## src/rtl/pl_run_ctrl_pkg.sv

```systemverilog
// Shared definitions for the pipelined-CPU run/step/breakpoint controller.
// Also imported by the CPU top and the debug display for state decoding.
package pl_run_ctrl_pkg;

    localparam int unsigned CNT_W_DEF  = 32;
    localparam int unsigned STEP_W_DEF = 8;
    localparam int unsigned ADDR_W     = 32;
    localparam int unsigned INSN_W     = 32;

    typedef enum logic [1:0] {
        ST_PAUSE = 2'd0,
        ST_RUN   = 2'd1,
        ST_STEP  = 2'd2,
        ST_BRK   = 2'd3
    } run_state_e;

endpackage

```

## src/rtl/pl_run_ctrl_dbg_counter.sv

```systemverilog
// Enable/clear counter that wraps modulo 2^W; clear wins over enable.
module dbg_counter #(
    parameter int unsigned W = 32
) (
    input  logic         clk,
    input  logic         rst,
    input  logic         i_en,
    input  logic         i_clr,
    output logic [W-1:0] o_cnt
);

    logic [W-1:0] r_cnt;

    always_ff @(posedge clk) begin
        if (rst || i_clr) begin
            r_cnt <= '0;
        end else if (i_en) begin
            r_cnt <= r_cnt + W'(1);
        end
    end

    assign o_cnt = r_cnt;

endmodule

```

## src/rtl/pl_run_ctrl.sv

```systemverilog
// Run/step/breakpoint controller producing the CPU-wide clock enable,
// plus enabled-cycle and retired-instruction counters for debug display.
module pl_run_ctrl
    import pl_run_ctrl_pkg::*;
#(
    parameter int unsigned CNT_W  = CNT_W_DEF,
    parameter int unsigned STEP_W = STEP_W_DEF
) (
    input  logic              clk,
    input  logic              rst,
    input  logic              run,
    input  logic              step,
    input  logic [STEP_W-1:0] step_n,
    input  logic              brk_en,
    input  logic [ADDR_W-1:0] brk_addr,
    input  logic [ADDR_W-1:0] pc,
    input  logic [INSN_W-1:0] irw,
    input  logic              clr_cnt,
    output logic              cpu_en,
    output logic [1:0]        state,
    output logic              brk_hit,
    output logic [CNT_W-1:0]  cycle_cnt,
    output logic [CNT_W-1:0]  retire_cnt
);

    run_state_e        r_state;
    logic [STEP_W-1:0] r_step_left;
    logic              r_skip;
    logic              r_run_q;
    logic              r_brk_hit;

    logic              w_run_rise;
    logic              w_pc_at_brk;
    logic              w_match;
    logic [STEP_W-1:0] w_nstep;
    logic              w_step_last;
    logic              w_cpu_en;
    logic              w_retire;

    assign w_run_rise  = run & ~r_run_q;
    assign w_pc_at_brk = (pc == brk_addr);
    assign w_match     = brk_en & ~r_skip & w_pc_at_brk;
    assign w_nstep     = (step_n == '0) ? STEP_W'(1) : step_n;
    assign w_step_last = (r_step_left <= STEP_W'(1));
    assign w_retire    = w_cpu_en & (irw != '0);

    // A match blocks the enable in the same cycle, so the matching PC never reaches ID.
    always_comb begin
        w_cpu_en = 1'b0;
        case (r_state)
            ST_RUN:  w_cpu_en = ~w_match;
            ST_STEP: w_cpu_en = (r_step_left != '0) & ~w_match;
            default: w_cpu_en = 1'b0;
        endcase
    end

    always_ff @(posedge clk) begin
        if (rst) begin
            r_state     <= ST_PAUSE;
            r_step_left <= '0;
            r_skip      <= 1'b0;
            r_run_q     <= 1'b0;
            r_brk_hit   <= 1'b0;
        end else begin
            r_run_q <= run;

            // Re-arm the breakpoint once execution has moved off its address.
            if (w_cpu_en && !w_pc_at_brk) begin
                r_skip <= 1'b0;
            end

            case (r_state)
                ST_PAUSE: begin
                    if (run) begin
                        r_state <= ST_RUN;
                    end else if (step) begin
                        r_state     <= ST_STEP;
                        r_step_left <= w_nstep;
                    end
                end
                ST_RUN: begin
                    if (w_match) begin
                        r_state   <= ST_BRK;
                        r_brk_hit <= 1'b1;
                    end else if (!run) begin
                        r_state <= ST_PAUSE;
                    end
                end
                ST_STEP: begin
                    if (w_match) begin
                        r_state     <= ST_BRK;
                        r_brk_hit   <= 1'b1;
                        r_step_left <= '0;
                    end else if (run) begin
                        r_state     <= ST_RUN;
                        r_step_left <= '0;
                    end else if (w_step_last) begin
                        r_state     <= ST_PAUSE;
                        r_step_left <= '0;
                    end else begin
                        r_step_left <= r_step_left - STEP_W'(1);
                    end
                end
                ST_BRK: begin
                    if (w_run_rise) begin
                        r_state   <= ST_RUN;
                        r_skip    <= 1'b1;
                        r_brk_hit <= 1'b0;
                    end else if (step) begin
                        r_state     <= ST_STEP;
                        r_step_left <= w_nstep;
                        r_skip      <= 1'b1;
                        r_brk_hit   <= 1'b0;
                    end
                end
                default: r_state <= ST_PAUSE;
            endcase
        end
    end

    dbg_counter #(.W(CNT_W)) u_cycle_cnt (
        .clk   (clk),
        .rst   (rst),
        .i_en  (w_cpu_en),
        .i_clr (clr_cnt),
        .o_cnt (cycle_cnt)
    );

    dbg_counter #(.W(CNT_W)) u_retire_cnt (
        .clk   (clk),
        .rst   (rst),
        .i_en  (w_retire),
        .i_clr (clr_cnt),
        .o_cnt (retire_cnt)
    );

    assign cpu_en  = w_cpu_en;
    assign state   = r_state;
    assign brk_hit = r_brk_hit;

endmodule

```

## config.mk

```make
export PLATFORM = asap7
export DESIGN_NAME = pl_run_ctrl
export DESIGN_NICKNAME = d
export VERILOG_FILES = /design/src/rtl/pl_run_ctrl_pkg.sv /design/src/rtl/pl_run_ctrl_dbg_counter.sv /design/src/rtl/pl_run_ctrl.sv
export SDC_FILE = /design/constraint.sdc
export NUM_CORES = 1
export LEC_CHECK = 0
export BUFFER_PORTS_ARGS = -buffer_cell BUFx2_ASAP7_75t_R
export CAP_MARGIN = 20
export CORE_ASPECT_RATIO = 0.8
export CORE_MARGIN = 1.5
export CORE_UTILIZATION = 40
export CORNER = WC
export CTS_CLUSTER_DIAMETER = 20
export DETAILED_ROUTE_END_ITERATION = 8
export PLACE_DENSITY = 0.68
export SLEW_MARGIN = 30
export SYNTH_ARGS = -nofsm -noshare
export SYNTH_HDL_FRONTEND = slang
export SYNTH_SLANG_ARGS = --single-unit
```

## constraint.sdc

```tcl
# times in ps, capacitances in fF
create_clock -name clk -period 810 [get_ports clk]
set_input_delay 243 -clock clk [delete_from_list [all_inputs] [get_ports clk]]
set_output_delay 243 -clock clk [all_outputs]
set_load 3 [all_outputs]
```

Yosys cells after proc, flatten, opt, wreduce, memory -nomap -nowiden
Index checks and enable logic that the tools add are counted.
{"block": "word_totals", "register_bits": 77, "latchBits": 0, "ramBits": 0, "mem_bits_ro": 0, "in_bits": 110, "word_cells": 68, "memories": 0}
{"block": "op_classes", "n_addsub": 3, "multipliers": 0, "div": 0, "magnitude_cmp": 1, "eq_ne": 10, "shifts": 0, "n_mux": 26, "bitwise_logic": 8, "n_reduce_logical": 13}
{"op": "$add A32 B1 Y32 const B", "n": 2}
{"op": "$mux W8", "n": 7}
{"op": "$eq A32 B32 Y1", "n": 1}
{"op": "$reduce_bool A32 Y1", "n": 1}
{"op": "$pmux W8 S3", "n": 1}
{"op": "$mux W2", "n": 8}
{"op": "$le A8 B1 Y1 const B", "n": 1}
{"op": "$logic_not A8 Y1", "n": 1}
{"op": "$pmux W2 S4", "n": 1}
{"op": "$reduce_bool A8 Y1", "n": 1}
{"op": "$sub A8 B1 Y8 const B", "n": 1}
{"op": "$mux W1", "n": 7}
{"op": "$ne A3 B3 Y1 const B", "n": 2}
{"op": "$reduce_and A3 Y1", "n": 2}
{"op": "$and A1 B1 Y1", "n": 5}
{"op": "$eq A2 B2 Y1 const B", "n": 2}
{"op": "$ne A2 B2 Y1 const B", "n": 2}
{"op": "$ne A4 B4 Y1 const B", "n": 1}
{"op": "$pmux W1 S2", "n": 2}
{"op": "$not A1 Y1", "n": 3}
{"op": "$reduce_bool A3 Y1", "n": 1}
{"op": "$eq A2 B1 Y1 const B", "n": 1}
{"op": "$logic_not A2 Y1", "n": 1}
{"op": "$ne A2 B1 Y1 const B", "n": 1}
{"op": "other kinds (6)", "n": 6}

Depth between registers and ports, before layout
Gate-level depths: netlist (run 1).
{"block": "depth", "ltp_word": 11, "mapped_depth": 11}

Hierarchy
Synthesis (run 1) repeated with hierarchy kept, for this count alone.
{"block": "hier_totals", "cells_unflattened": 553, "area_unflattened_um2": 70.713}
{"module": "dbg_counter", "instances": 2, "cells_per_inst": 198, "area_per_inst_um2": 25.107}
{"module": "pl_run_ctrl", "instances": 1, "cells_per_inst": 157, "area_per_inst_um2": 20.499}

Worst setup path before layout (run 1)
Ideal clock, no wire load.
{"block": "synth_timing", "path_kind": "input -> output", "startpoint": "input port pc[26]", "endpoint": "output port cpu_en", "t_arrival_ps": 577.0, "path_slack_ps": -10.0, "path_stages": 7, "path_cell_list": "XNOR2x2 > AND4x1 > AND5x1 > AND5x2 > OR2x2 > BUFx2 > INVx1"}
{"block": "synth_between", "elab_chain_cells": 5}
{"item": "from (decl)", "line": "pl_run_ctrl.sv:16", "rtl": "input logic [ADDR_W-1:0] pc,"}
{"item": "$eq A32 B32 Y1 (*)", "line": "pl_run_ctrl.sv:41", "rtl": "assign w_pc_at_brk = (pc == brk_addr);"}
{"item": "$and A1 B1 Y1 (*)", "line": "pl_run_ctrl.sv:42", "rtl": "assign w_match = brk_en & ~r_skip & w_pc_at_brk;"}
{"item": "$not A1 Y1 (*)", "line": "pl_run_ctrl.sv:51, pl_run_ctrl.sv:52"}
{"item": "$and A1 B1 Y1", "line": "pl_run_ctrl.sv:52", "rtl": "ST_STEP: w_cpu_en = (r_step_left != '0) & ~w_match;"}
{"item": "$pmux W1 S2 (*)", "line": "pl_run_ctrl.sv:50", "rtl": "case (r_state)"}
{"item": "to (decl)", "line": "pl_run_ctrl.sv:19", "rtl": "output logic cpu_en,"}
Every way passes the cells marked *; elsewhere a longest branch is shown, timed or not.

Worst setup path in the final report (run 1)
Same ends and word-level chain as after synthesis.

==> impl_results.md, run 1 <==
- Synthesis-stage register bit count: 77
- Leakage power figure: 1140 nW
- Final Setup Violations: 0
- Clock edge transition at the registers on the reported setup and hold paths: 39 ps
- CTS HTree Levels: 3
- Vias per inst: 6.94
- Inserted Clock Buffers: 9
- Unrepaired setup endpoints after global routing: false
- Worst rel slew slack: 46.7%
- Routed Wire Length: 1690 um
- First-pass GRT wire length: 2670 um
- Count of nets after finishing: 849
- Delay of the slowest cell on the worst path: 64 ps
- Final clock period utilization by the worst path: 98.8%
- Register Area: 22.5 sq um
- Detailed Routing Iterations Pass 1: 4
- Portion of the post-synthesis area used by sequential elements: 31.9%
- Worst-skew pair later-pin latency: 96 ps
- GP Congestion: 0.547
- Max Transition Viols Final: 0
- Type of the worst setup path: in2out
- Final core utilization: 50.1%
- Top Ports: 178
- Overall die width: 17.8 um
- Initial Util: 41.0%
- Layout overhead on the synthesized area: 22.2%
- Min cycle time layout: 800 ps
- Final routed DRC violation total: 0
- Mean routed wirelength per cell: 2.04 um
- Crit path buffers/inverters: 3
- Distinct cell type count of the synthesized netlist: 34
- Cell chain of the critical path: BUFx2, XNOR2x2, AND4x1, AND5x1, AND5x2, OR2x2, INVx2, BUFx3
- Dominant delay contributor by cell family on the critical path: simple AND/OR/NAND/NOR gates
- Highest ir drop seen on vdd: 0.00104 V
- Area used by multi-input combinational logic: 41.4 sq um
- Number of buffer cells added on primary ports: 177
- Worst-Margin Slew: 171 ps
- Routed length on M4: 236 um
- Primary flip-flop cell chosen by synthesis mapping: DFFHQNx1_ASAP7_75t_R
- Maximum count of clock buffers along a single path: 2
- Count of vias placed by the detailed router: 5764
- Post-detail-place hpwl: 1380 um
- Amount of wire on M3 after detailed routing: 754 um
- Setup crit start kind: input pin
- CTS tree: done
- Count of fill cells added during filler insertion: 908
- Type of destination of the critical path: output pin
- Largest clock skew in the final design: 7.50 ps
- Std cell rows: 43
- Post-synthesis net count: 686
- Total die area: 265 sq um
- Fin Setup TNS: 0 ps
- Data arrival time of the worst path: 557 ps
- Maximum fanout count along the critical path: 2
- Die Height: 14.9 um
- Pin count of the biggest net entering global routing: 36
- Core area: 172 sq um
- Vias in the first global route: 5556
- Hold Violations, Final: 0
- Crit path max-delay cell type: AND5x2_ASAP7_75t_R
- Fraction of registers with async set/reset: 0%
- Number of maximum-capacitance violations: 0
- Clock root buffer master: BUFx4_ASAP7_75t_R
- Overall fraction of global-route tracks in use: 7.59%
- Final ANT Viol Nets: 0
- Synthesized area: 70.4 sq um
- Detailed-routing wirelength on M2: 636 um
- Run status: finished, final reports clean
- TritonCTS Sinks: 77
- Type of the most critical hold path: reg2reg
- Total power per unit cell area: 2290 nW/um^2
- Sum of overflow across all layers after global routing: 0
- Average size of a mapped cell: 0.122 sq um
- Fraction of final layout cells with drive strength greater than 1: 46.0%
- Required time reported for the critical path endpoint: 567 ps
- Diode count: 0
- Yosys warning count: 1
- Peak Freq: 1.25 GHz
- Detailed Route Iter0 Violations: 130
- Cell count after synthesis: 576
-- per-stage QoR --
| step | area, sq um | hold slack [ps] | power [W] | worst slack [ps] | std cells |
|---|---|---|---|---|---|
| floorplan | 70.4 | 80.8 | 0.000126 | 0.991 | 576 |
| global placement | 84.0 | 83.8 | 0.000136 | 4.65 | 814 |
| detailed placement | 84.0 | 84.8 | 0.000137 | 3.53 | 814 |
| CTS | 86.0 | 84.7 | 0.000198 | 3.47 | 830 |
| global route | 86.0 | 86.9 | 0.000203 | 1.21 | 830 |
| finish | 86.0 | 84.6 | 0.000197 | 9.68 | 830 |
-- state kept, by name, summed over array words and instances (netlist names) --
signal,cells
r_skip,1
state,2
r_step_left,8
r_run_q,1
brk_hit,1
u_retire_cnt.o_cnt,32
u_cycle_cnt.o_cnt,32
-- worst register-to-register path, delay by kind of cell (launching register included) --
family / cells / stage delay, ps
and+or+nand+nor: 4 / 247
AOI/OAI and AO/OA: 1 / 57
xor gates and xnor gates: 1 / 46
DFF: 1 / 111
buffers and inverters: 3 / 165
-- cell families after synthesis --
logic type / Yosys count / synth area share [%]
AO/OA/AOI/OAI: 96 / 15.4
XOR/XNOR: 53 / 12.1
buffers and inverters: 120 / 9.24
flip-flops: 77 / 31.9
AND/OR/NAND/NOR: 230 / 31.4
-- layout by cell type, fill, tap and decap left out, types with 3 or more instances in the layout --
| cell | synthesis | routed |
|---|---|---|
| OR2x4_ASAP7_75t_R | 6 | 6 |
| BUFx4_ASAP7_75t_R | 1 | 9 |
| OR2x2_ASAP7_75t_R | 17 | 17 |
| AO32x1_ASAP7_75t_R | 3 | 3 |
| AND5x1_ASAP7_75t_R | 3 | 3 |
| OA211x2_ASAP7_75t_R | 15 | 15 |
| XNOR2x1_ASAP7_75t_R | 3 | 3 |
| OR3x1_ASAP7_75t_R | 50 | 50 |
| DFFHQNx1_ASAP7_75t_R | 77 | 77 |
| AND4x1_ASAP7_75t_R | 14 | 14 |
| OR5x1_ASAP7_75t_R | 12 | 12 |
| XNOR2x2_ASAP7_75t_R | 50 | 50 |
| INVx5_ASAP7_75t_R | 0 | 3 |
| AND2x2_ASAP7_75t_R | 27 | 27 |
| AND3x1_ASAP7_75t_R | 31 | 31 |
| BUFx3_ASAP7_75t_R | 0 | 3 |
| NOR2x1_ASAP7_75t_R | 13 | 13 |
| BUFx2_ASAP7_75t_R | 37 | 187 |
| AOI21x1_ASAP7_75t_R | 11 | 11 |
| OA21x2_ASAP7_75t_R | 5 | 5 |
| OR4x2_ASAP7_75t_R | 5 | 5 |
| OR5x2_ASAP7_75t_R | 5 | 5 |
| AO21x1_ASAP7_75t_R | 20 | 20 |
| OAI21x1_ASAP7_75t_R | 34 | 34 |
| INVx1_ASAP7_75t_R | 80 | 79 |
| NAND2x1_ASAP7_75t_R | 11 | 11 |
| OR4x1_ASAP7_75t_R | 33 | 33 |
| AO221x1_ASAP7_75t_R | 4 | 4 |
-- cell usage after synthesis, types with 12 or more instances --
cell type	n	share of area, %
INVx1_ASAP7_75t_R	80	5.0
OR2x2_ASAP7_75t_R	17	2.1
NOR2x1_ASAP7_75t_R	13	1.6
AND3x1_ASAP7_75t_R	31	3.9
XNOR2x2_ASAP7_75t_R	50	11
AO21x1_ASAP7_75t_R	20	2.5
DFFHQNx1_ASAP7_75t_R	77	32
OAI21x1_ASAP7_75t_R	34	5.6
OR5x1_ASAP7_75t_R	12	2.0
AND4x1_ASAP7_75t_R	14	2.0
BUFx2_ASAP7_75t_R	37	3.8
AND2x2_ASAP7_75t_R	27	3.4
OR3x1_ASAP7_75t_R	50	6.2
OA211x2_ASAP7_75t_R	15	2.5
OR4x1_ASAP7_75t_R	33	4.8
-- layout make-up --
class,count,area share [%]
flip-flops and latches,77,26.1
repair buffers,191,16.4
clock inverters,5,0.577
multi-input cells,379,48.2
well taps,86,2.92
inverters,81,4.15
clock buffers,11,1.66
-- worst paths after layout --
kind,start,end,slack [ps],depth (start not counted)
max,pc[26],cpu_en,10,8
min,u_cycle_cnt.o_cnt[12],u_cycle_cnt.o_cnt[12],85,1
max reg2reg,state[1],u_cycle_cnt.o_cnt[17],167,9
min reg2reg,u_cycle_cnt.o_cnt[12],u_cycle_cnt.o_cnt[12],85,1
-- power by group --
group / total, W / leakage (nW) / switching [W] / internal [W]
clock network: 0.0000640 / 34.2 / 0.0000346 / 0.0000294
logic: 0.0000396 / 915 / 0.0000172 / 0.0000214
registers: 0.0000935 / 196 / 0.00000257 / 0.0000907
total: 0.000197 / 1140 / 0.0000544 / 0.000142
-- repair_timing --
action	CTS	global route
hold buffers	0	0
gates resized for setup	0	1
setup buffers	0	0
setup endpoints to repair	0	1
-- per-layer routing --
layer	up-vias	share of wire, %	track usage [%]
M1	2311	-	-
M2	2988	38	15.8
M3	378	45	13.8
M4	87	14	5.75
M5	0	3.7	1.97
M6	0	0	0
M7	-	0	0
Power figures use the tool's default switching activity.
==> run 2, diff against run 1 <==
SYNTH_HIERARCHICAL = 1   (was not set)
SYNTH_MINIMUM_KEEP_SIZE = 0   (was not set)
==> run 2 against run 1 <==
Effect of this change: utilization up 1.5 points; cell count up 0.48%; sequential cell count unchanged; worst hold slack better by 19 ps; synthesized cell count down 4.0%; worst setup slack worse by 9.1 ps; non-clock buffer count up 8; routed wire length about the same; critical path depth down 1; synthesized area up 0.50%; register-to-register slack worse by 7 ps; critical path type unchanged.
==> impl_results.md, run 2 <==
- Run status: finished, final reports clean (unchanged)
- Required time reported for the critical path endpoint: 567 ps (about the same)
- Count of hold-fix buffers inserted at cts: 0 (unchanged)
- Cell count after placement: 816 (was 814)
- Data arrival time of the worst path: 566 ps (was 557 ps)
- Top Ports: 178 (unchanged)
- Worst-skew pair later-pin latency: 95 ps (was 96 ps)
- Synthesis-stage register bit count: 77 (unchanged)
- Detailed-routing wirelength on M2: 646 um (was 636 um)
- Core area: 172 sq um (about the same)
- Vias in the first global route: 5499 (was 5556)
- Maximum fanout count along the critical path: 2 (unchanged)
- Type of destination of the critical path: output pin (unchanged)
- Number of maximum-capacitance violations: 0 (unchanged)
- Number of buffer cells added on primary ports: 177 (unchanged)
- Die Height: 14.9 um (about the same)
- Hold Violations, Final: 0 (unchanged)
- Post-synthesis net count: 663 (was 686)
- Pin count of the biggest net entering global routing: 21 (was 36)
- Worst rel slew slack: 47.1% (was 46.7%)
- Fraction of synthesized cell area taken by the top area cell type: 31.8% (was 31.9%)
- Yosys warning count: 34 (was 1)
- Area leader, netlist: DFFHQNx1_ASAP7_75t_R (unchanged)
- Layout overhead on the synthesized area: 25.7% (was 22.2%)
- Peak Freq: 1.24 GHz (was 1.25 GHz)
- Clock edge transition at the registers on the reported setup and hold paths: 39 ps (about the same)
- Portion of the post-synthesis area used by sequential elements: 31.8% (was 31.9%)
- Final Setup Violations: 0 (unchanged)
- Total power per unit cell area: 2040 nW/um^2 (was 2290 nW/um^2)
- Sum of overflow across all layers after global routing: 0 (unchanged)
- CTS HTree Levels: 3 (unchanged)
- Vias per inst: 6.79 (was 6.94)
- Fraction of registers with async set/reset: 0% (unchanged)
- Total die area: 266 sq um (was 265 sq um)
- Final clock period utilization by the worst path: 99.9% (was 98.8%)
- Cell count after synthesis: 553 (was 576)
- Dominant cells by area after synthesis: DFFHQNx1_ASAP7_75t_R (32%), XOR2x2_ASAP7_75t_R (7.7%), OR4x1_ASAP7_75t_R (7.4%) (was DFFHQNx1_ASAP7_75t_R (32%), XNOR2x2_ASAP7_75t_R (11%), OR3x1_ASAP7_75t_R (6.2%))
- Count of vias placed by the detailed router: 5662 (was 5764)
- Initial Util: 41.0% (about the same)
- Type of the worst setup path: in2out (unchanged)
- Maximum count of clock buffers along a single path: 2 (unchanged)
- TritonCTS Sinks: 77 (unchanged)
- Distinct cell type count of the synthesized netlist: 37 (was 34)
- Post-detail-place hpwl: 1410 um (was 1380 um)
- Synthesized area: 70.7 sq um (was 70.4 sq um)
- Min cycle time layout: 809 ps (was 800 ps)
- Routed Wire Length: 1690 um (about the same)
- Count of nets after finishing: 853 (was 849)
- Final routed DRC violation total: 0 (unchanged)
- Diode count: 0 (unchanged)
- Final cell count without fillers: 834 (was 830)
- Std cell rows: 43 (unchanged)
- Routed length on M4: 206 um (was 236 um)
- Most frequent cells in the layout: BUFx2_ASAP7_75t_R (181), DFFHQNx1_ASAP7_75t_R (77), INVx1_ASAP7_75t_R (76) (was BUFx2_ASAP7_75t_R (187), INVx1_ASAP7_75t_R (79), DFFHQNx1_ASAP7_75t_R (77))
- Overall die width: 17.9 um (was 17.8 um)
- Type of the most critical hold path: reg2reg (unchanged)
- Most common cell after layout, fill and taps aside: BUFx2_ASAP7_75t_R (unchanged)
- Detailed Routing Iterations Pass 1: 4 (unchanged)
- Worst-Margin Slew: 169 ps (was 171 ps)
- Unrepaired setup endpoints after global routing: true (was false)
- Total power consumption of the routed design: 0.000182 W (was 0.000197 W)
- Setup Slack @ Placement: -24.0 ps (was 3.53 ps)
- First-pass GRT wire length: 2680 um (was 2670 um)
- Clock root buffer master: BUFx4_ASAP7_75t_R (unchanged)
- Setup WS post-layout: 0.585 ps (was 9.68 ps)
- Largest clock skew in the final design: 6.99 ps (was 7.50 ps)
- CTS tree: done (unchanged)
- Average size of a mapped cell: 0.128 sq um (was 0.122 sq um)
- GP Congestion: 0.564 (was 0.547)
- Inserted Clock Buffers: 9 (unchanged)
- Amount of wire on M3 after detailed routing: 729 um (was 754 um)
- Setup fix buffers added after clock tree synthesis: 0 (unchanged)
- Detailed Route Iter0 Violations: 102 (was 130)
- Setup crit start kind: input pin (unchanged)
- Primary flip-flop cell chosen by synthesis mapping: DFFHQNx1_ASAP7_75t_R (unchanged)
- Fraction of final layout cells with drive strength greater than 1: 49.1% (was 46.0%)
- Final ANT Viol Nets: 0 (unchanged)
- Max Transition Viols Final: 0 (unchanged)
- Mean routed wirelength per cell: 2.03 um (was 2.04 um)
- Highest ir drop seen on vdd: 0.000832 V (was 0.00104 V)
- Leakage power figure: 1210 nW (was 1140 nW)
- Overall fraction of global-route tracks in use: 7.58% (was 7.59%)
- Top cells by count, synth: DFFHQNx1_ASAP7_75t_R (77), INVx1_ASAP7_75t_R (77), OR4x1_ASAP7_75t_R (51), AND2x2_ASAP7_75t_R (41), OR3x1_ASAP7_75t_R (41) (was INVx1_ASAP7_75t_R (80), DFFHQNx1_ASAP7_75t_R (77), OR3x1_ASAP7_75t_R (50), XNOR2x2_ASAP7_75t_R (50), BUFx2_ASAP7_75t_R (37))
run 2: metrics by stage:
stage	utilization (%)	TNS (ps)	hold slack (ps)	instance area, sq um
floorplan	-	0	97.0	70.7
global placement	49.6	-140	102	85.5
detailed placement	49.7	-211	102	85.7
CTS	51.1	-1.29	104	88.2
global route	51.6	-6.01	108	88.9
finish	51.6	0	104	88.9
run 2: where the power goes:
part	internal [W]	total [W]	switching (W)	leakage [nW]
logic	0.0000202	0.0000342	0.0000130	985
registers	0.0000900	0.0000922	0.00000203	195
clock network	0.0000217	0.0000554	0.0000337	26.6
run 2: worst paths after layout:
kind	from	end	slack, ps	cells past startpoint
max	brk_addr[21]	cpu_en	0.6	7
min	u_cycle_cnt/o_cnt[31]	u_cycle_cnt/o_cnt[31]	104	2
max reg2reg	state[1]	u_retire_cnt/o_cnt[29]	160	10
min reg2reg	u_cycle_cnt/o_cnt[31]	u_cycle_cnt/o_cnt[31]	104	2
run 2: routing by layer:
layer | vias up | share of wire [%] | global-route usage (%)
M1 | 2280 | - | -
M2 | 2898 | 38 | 16.6
M3 | 381 | 43 | 13.3
M4 | 103 | 12 | 4.23
M5 | 0 | 6.5 | 3.34
M6 | 0 | 0 | 0
M7 | - | 0 | 0
run 2: what timing repair did:
action | CTS | global route
pin swaps | 6 | 7
gates resized for setup | 19 | 19
setup endpoints to repair | 1 | 1
run 2: cell families (layout without fill, tap and decap cells):
group,after synthesis,after routing,synth area share (%)
buf+inv,97,292,7.59
simple gates,242,242,33.1
compound gates,65,65,10.9
xor+xnor,72,72,16.6
flops,77,77,31.8
run 2: cell type report:
| class | count | area (sq um) |
|---|---|---|
| fill | 895 | 83.5 |
| multi-input combinational | 379 | 43.0 |
| sequential | 77 | 22.5 |
| timing repair buffer | 199 | 15.7 |
| inverter | 77 | 3.38 |
| tap | 86 | 2.51 |
| clock buffer | 11 | 1.11 |
| clock inverter | 5 | 0.729 |
run 2: worst max-delay path, cell delays in order:
cell and delay [ps]:
BUFx6f_ASAP7_75t_R 20, XOR2x2_ASAP7_75t_R 39, OR4x1_ASAP7_75t_R 57, OR5x1_ASAP7_75t_R 71, OR4x1_ASAP7_75t_R 70, AND2x4_ASAP7_75t_R 37
BUFx6f_ASAP7_75t_R 28
==> run 3, diff against run 2 <==
PLACE_DENSITY = 0.66   (was 0.68)
clock period = 914 ps   (was 810 ps; I/O delays follow)
==> run 3 against run 2 <==
Effect of this change: first-iteration DRC count rose by 2.0%; clock power increased by 6.1%; combinational power fell by 18%; via count shrank 0.23%; sequential cell count stayed put; cell area fell by 2.4%; utilization shrank 1.3 points; die area stayed put.
==> impl_results.md, run 3 (synthesis results as in run 2) <==
- Run status: finished, final reports clean (unchanged)
- Count of nets after finishing: 836 (was 853)
- Fin Setup TNS: 0 ps (unchanged)
- Crit path buffers/inverters: 2 (unchanged)
- Leakage power figure: 1160 nW (was 1210 nW)
- Pin count of the biggest net entering global routing: 20 (was 21)
- Finished layout cell area: 86.7 sq um (was 88.9 sq um)
- Endpoint of the worst hold-timing path: r_skip (was u_cycle_cnt/o_cnt[31])
- Setup crit start kind: input pin (unchanged)
- TritonCTS Sinks: 77 (unchanged)
- Total power per unit cell area: 1940 nW/um^2 (was 2040 nW/um^2)
- Number of buffer cells added on primary ports: 177 (unchanged)
- Final routed DRC violation total: 0 (unchanged)
- Highest ir drop seen on vdd: 0.000761 V (was 0.000832 V)
- Post-DP Area: 84.5 sq um (was 85.7 sq um)
- Most frequent cells in the layout: BUFx2_ASAP7_75t_R (182), INVx1_ASAP7_75t_R (77), DFFHQNx1_ASAP7_75t_R (77) (was BUFx2_ASAP7_75t_R (181), DFFHQNx1_ASAP7_75t_R (77), INVx1_ASAP7_75t_R (76))
- Min cycle time layout: 887 ps
- Detailed Routing Iterations Pass 1: 4 (unchanged)
- Critical R2R Launch: state[1] (unchanged)
- Vias in the first global route: 5441 (was 5499)
- Final Setup Violations: 0 (unchanged)
- Hold Violations, Final: 0 (unchanged)
- Type of the most critical hold path: reg2reg (unchanged)
- Setup Slack @ Placement: 18.5 ps (was -24.0 ps)
- Type of destination of the critical path: output pin (unchanged)
- Crit path max-delay cell type: OR4x1_ASAP7_75t_R (was OR5x1_ASAP7_75t_R)
- Post-detail-place hpwl: 1390 um (was 1410 um)
- Die Height: 14.9 um (unchanged)
- Maximum count of clock buffers along a single path: 2 (unchanged)
- Count of vias placed by the detailed router: 5649 (was 5662)
- Top Ports: 178 (unchanged)
- Cell chain of the critical path: BUFx2, XOR2x1, OR4x1, OR5x1, OR4x1, AND2x2, BUFx2 (was BUFx6f, XOR2x2, OR4x1, OR5x1, OR4x1, AND2x4, BUFx6f)
- Mean routed wirelength per cell: 2.04 um (was 2.03 um)
- Layout overhead on the synthesized area: 22.6% (was 25.7%)
- Final ANT Viol Nets: 0 (unchanged)
- Maximum fanout count along the critical path: 4 (was 2)
- Overall fraction of global-route tracks in use: 7.45% (was 7.58%)
- Dominant delay contributor by cell family on the critical path: simple AND/OR/NAND/NOR gates (unchanged)
- CTS HTree Levels: 3 (unchanged)
- Number of maximum-capacitance violations: 0 (unchanged)
- Clock edge transition at the registers on the reported setup and hold paths: 40 ps (was 39 ps)
- Largest clock skew in the final design: 7.16 ps (was 6.99 ps)
- Required time reported for the critical path endpoint: 640 ps (was 567 ps)
- Max Transition Viols Final: 0 (unchanged)
- Worst-skew pair later-pin latency: 94 ps (was 95 ps)
- Setup fix buffers added after clock tree synthesis: 0 (unchanged)
- Most common cell after layout, fill and taps aside: BUFx2_ASAP7_75t_R (unchanged)
- Routed Wire Length: 1670 um (was 1690 um)
- Worst r2r path cells: 9 (was 10)
- Total die area: 266 sq um (unchanged)
- Inserted Clock Buffers: 9 (unchanged)
- Type of the worst setup path: in2out (unchanged)
- GP Congestion: 0.555 (was 0.564)
- Final clock period utilization by the worst path: 97.0%
- Worst Hold Launch: r_skip (was u_cycle_cnt/o_cnt[31])
- Total power consumption of the routed design: 0.000169 W (was 0.000182 W)
- Depth of the worst hold-timing path: 2 (unchanged)
- Delay of the slowest cell on the worst path: 66 ps (was 71 ps)
- Data arrival time of the worst path: 612 ps (was 566 ps)
- Worst rel slew slack: 45.7% (was 47.1%)
- Fraction of final layout cells with drive strength greater than 1: 47.7% (was 49.1%)
- Setup WS post-layout: 27.5 ps (was 0.585 ps)
- Worst-Margin Slew: 174 ps (was 169 ps)
- Sum of overflow across all layers after global routing: 0 (unchanged)
- Diode count: 0 (unchanged)
- Initial Util: 41.0% (unchanged)
- CTS tree: done (unchanged)
- Unrepaired setup endpoints after global routing: false (was true)
- Core area: 172 sq um (unchanged)
- Clock root buffer master: BUFx4_ASAP7_75t_R (unchanged)
- R2R Setup Slk: 266 ps (was 160 ps)
- Count of hold-fix buffers inserted at cts: 0 (unchanged)
- Vias per inst: 6.91 (was 6.79)
- Detailed Route Iter0 Violations: 104 (was 102)
- Number of cells upsized or downsized after cts: 0 (was 19)
- Overall die width: 17.9 um (unchanged)
- First-pass GRT wire length: 2650 um (was 2680 um)
- Reg-to-reg critical path endpoint: u_retire_cnt/o_cnt[29] (unchanged)
- Peak Freq: 1.13 GHz
- Std cell rows: 43 (unchanged)
run 3: cell type report:
class	count	area, sq um
inverter	77	3.37
fill	912	85.7
tap	86	2.51
multi-input combinational	379	42.9
clock buffer	11	1.56
timing repair buffer	182	13.3
sequential	77	22.5
clock inverter	5	0.656
run 3: worst reg2reg max path: cells and delay by family, from the launching register on:
kind / cells / stage delay [ps]
buffers and inverters: 2 / 93
and+or+nand+nor: 5 / 340
AOI/OAI and AO/OA: 2 / 78
DFF: 1 / 116
run 3: power breakdown:
group | switching [W] | internal, W
combinational | 0.0000112 | 0.0000159
sequential | 0.00000183 | 0.0000797
clock | 0.0000303 | 0.0000285
total | 0.0000433 | 0.000124
run 3: how the worst max path moves through the flow:
| stage | to | startpoint | cells past startpoint | slack [ps] |
|---|---|---|---|---|
| floorplan | cpu_en | brk_addr[5] | 6 | 59 |
| global placement | cpu_en | pc[20] | 7 | 28 |
| detailed placement | u_retire_cnt/o_cnt[19] | pc[20] | 12 | 18 |
| CTS | cpu_en | pc[20] | 7 | 25 |
| global route | cpu_en | brk_addr[24] | 7 | 19 |
| finish | cpu_en | pc[20] | 7 | 27 |
run 3: routing by layer:
layer | GRT usage [%] | up-vias | wire [um]
M1 | - | 2244 | -
M2 | 16.5 | 2889 | 644
M3 | 13.4 | 408 | 717
M4 | 3.87 | 108 | 205
M5 | 2.92 | 0 | 99
M6 | 0 | 0 | 0
M7 | 0 | - | 0
run 3: metrics by stage:
step           utilization (%)  hold WS (ps)  instances
4_1_cts                   50.3           103        817
2_1_floorplan                -          97.0        553
3_3_place_gp              49.0           103        801
5_1_grt                   50.3           107        817
6_report                  50.3           103        817
3_5_place_dp              49.0           101        801
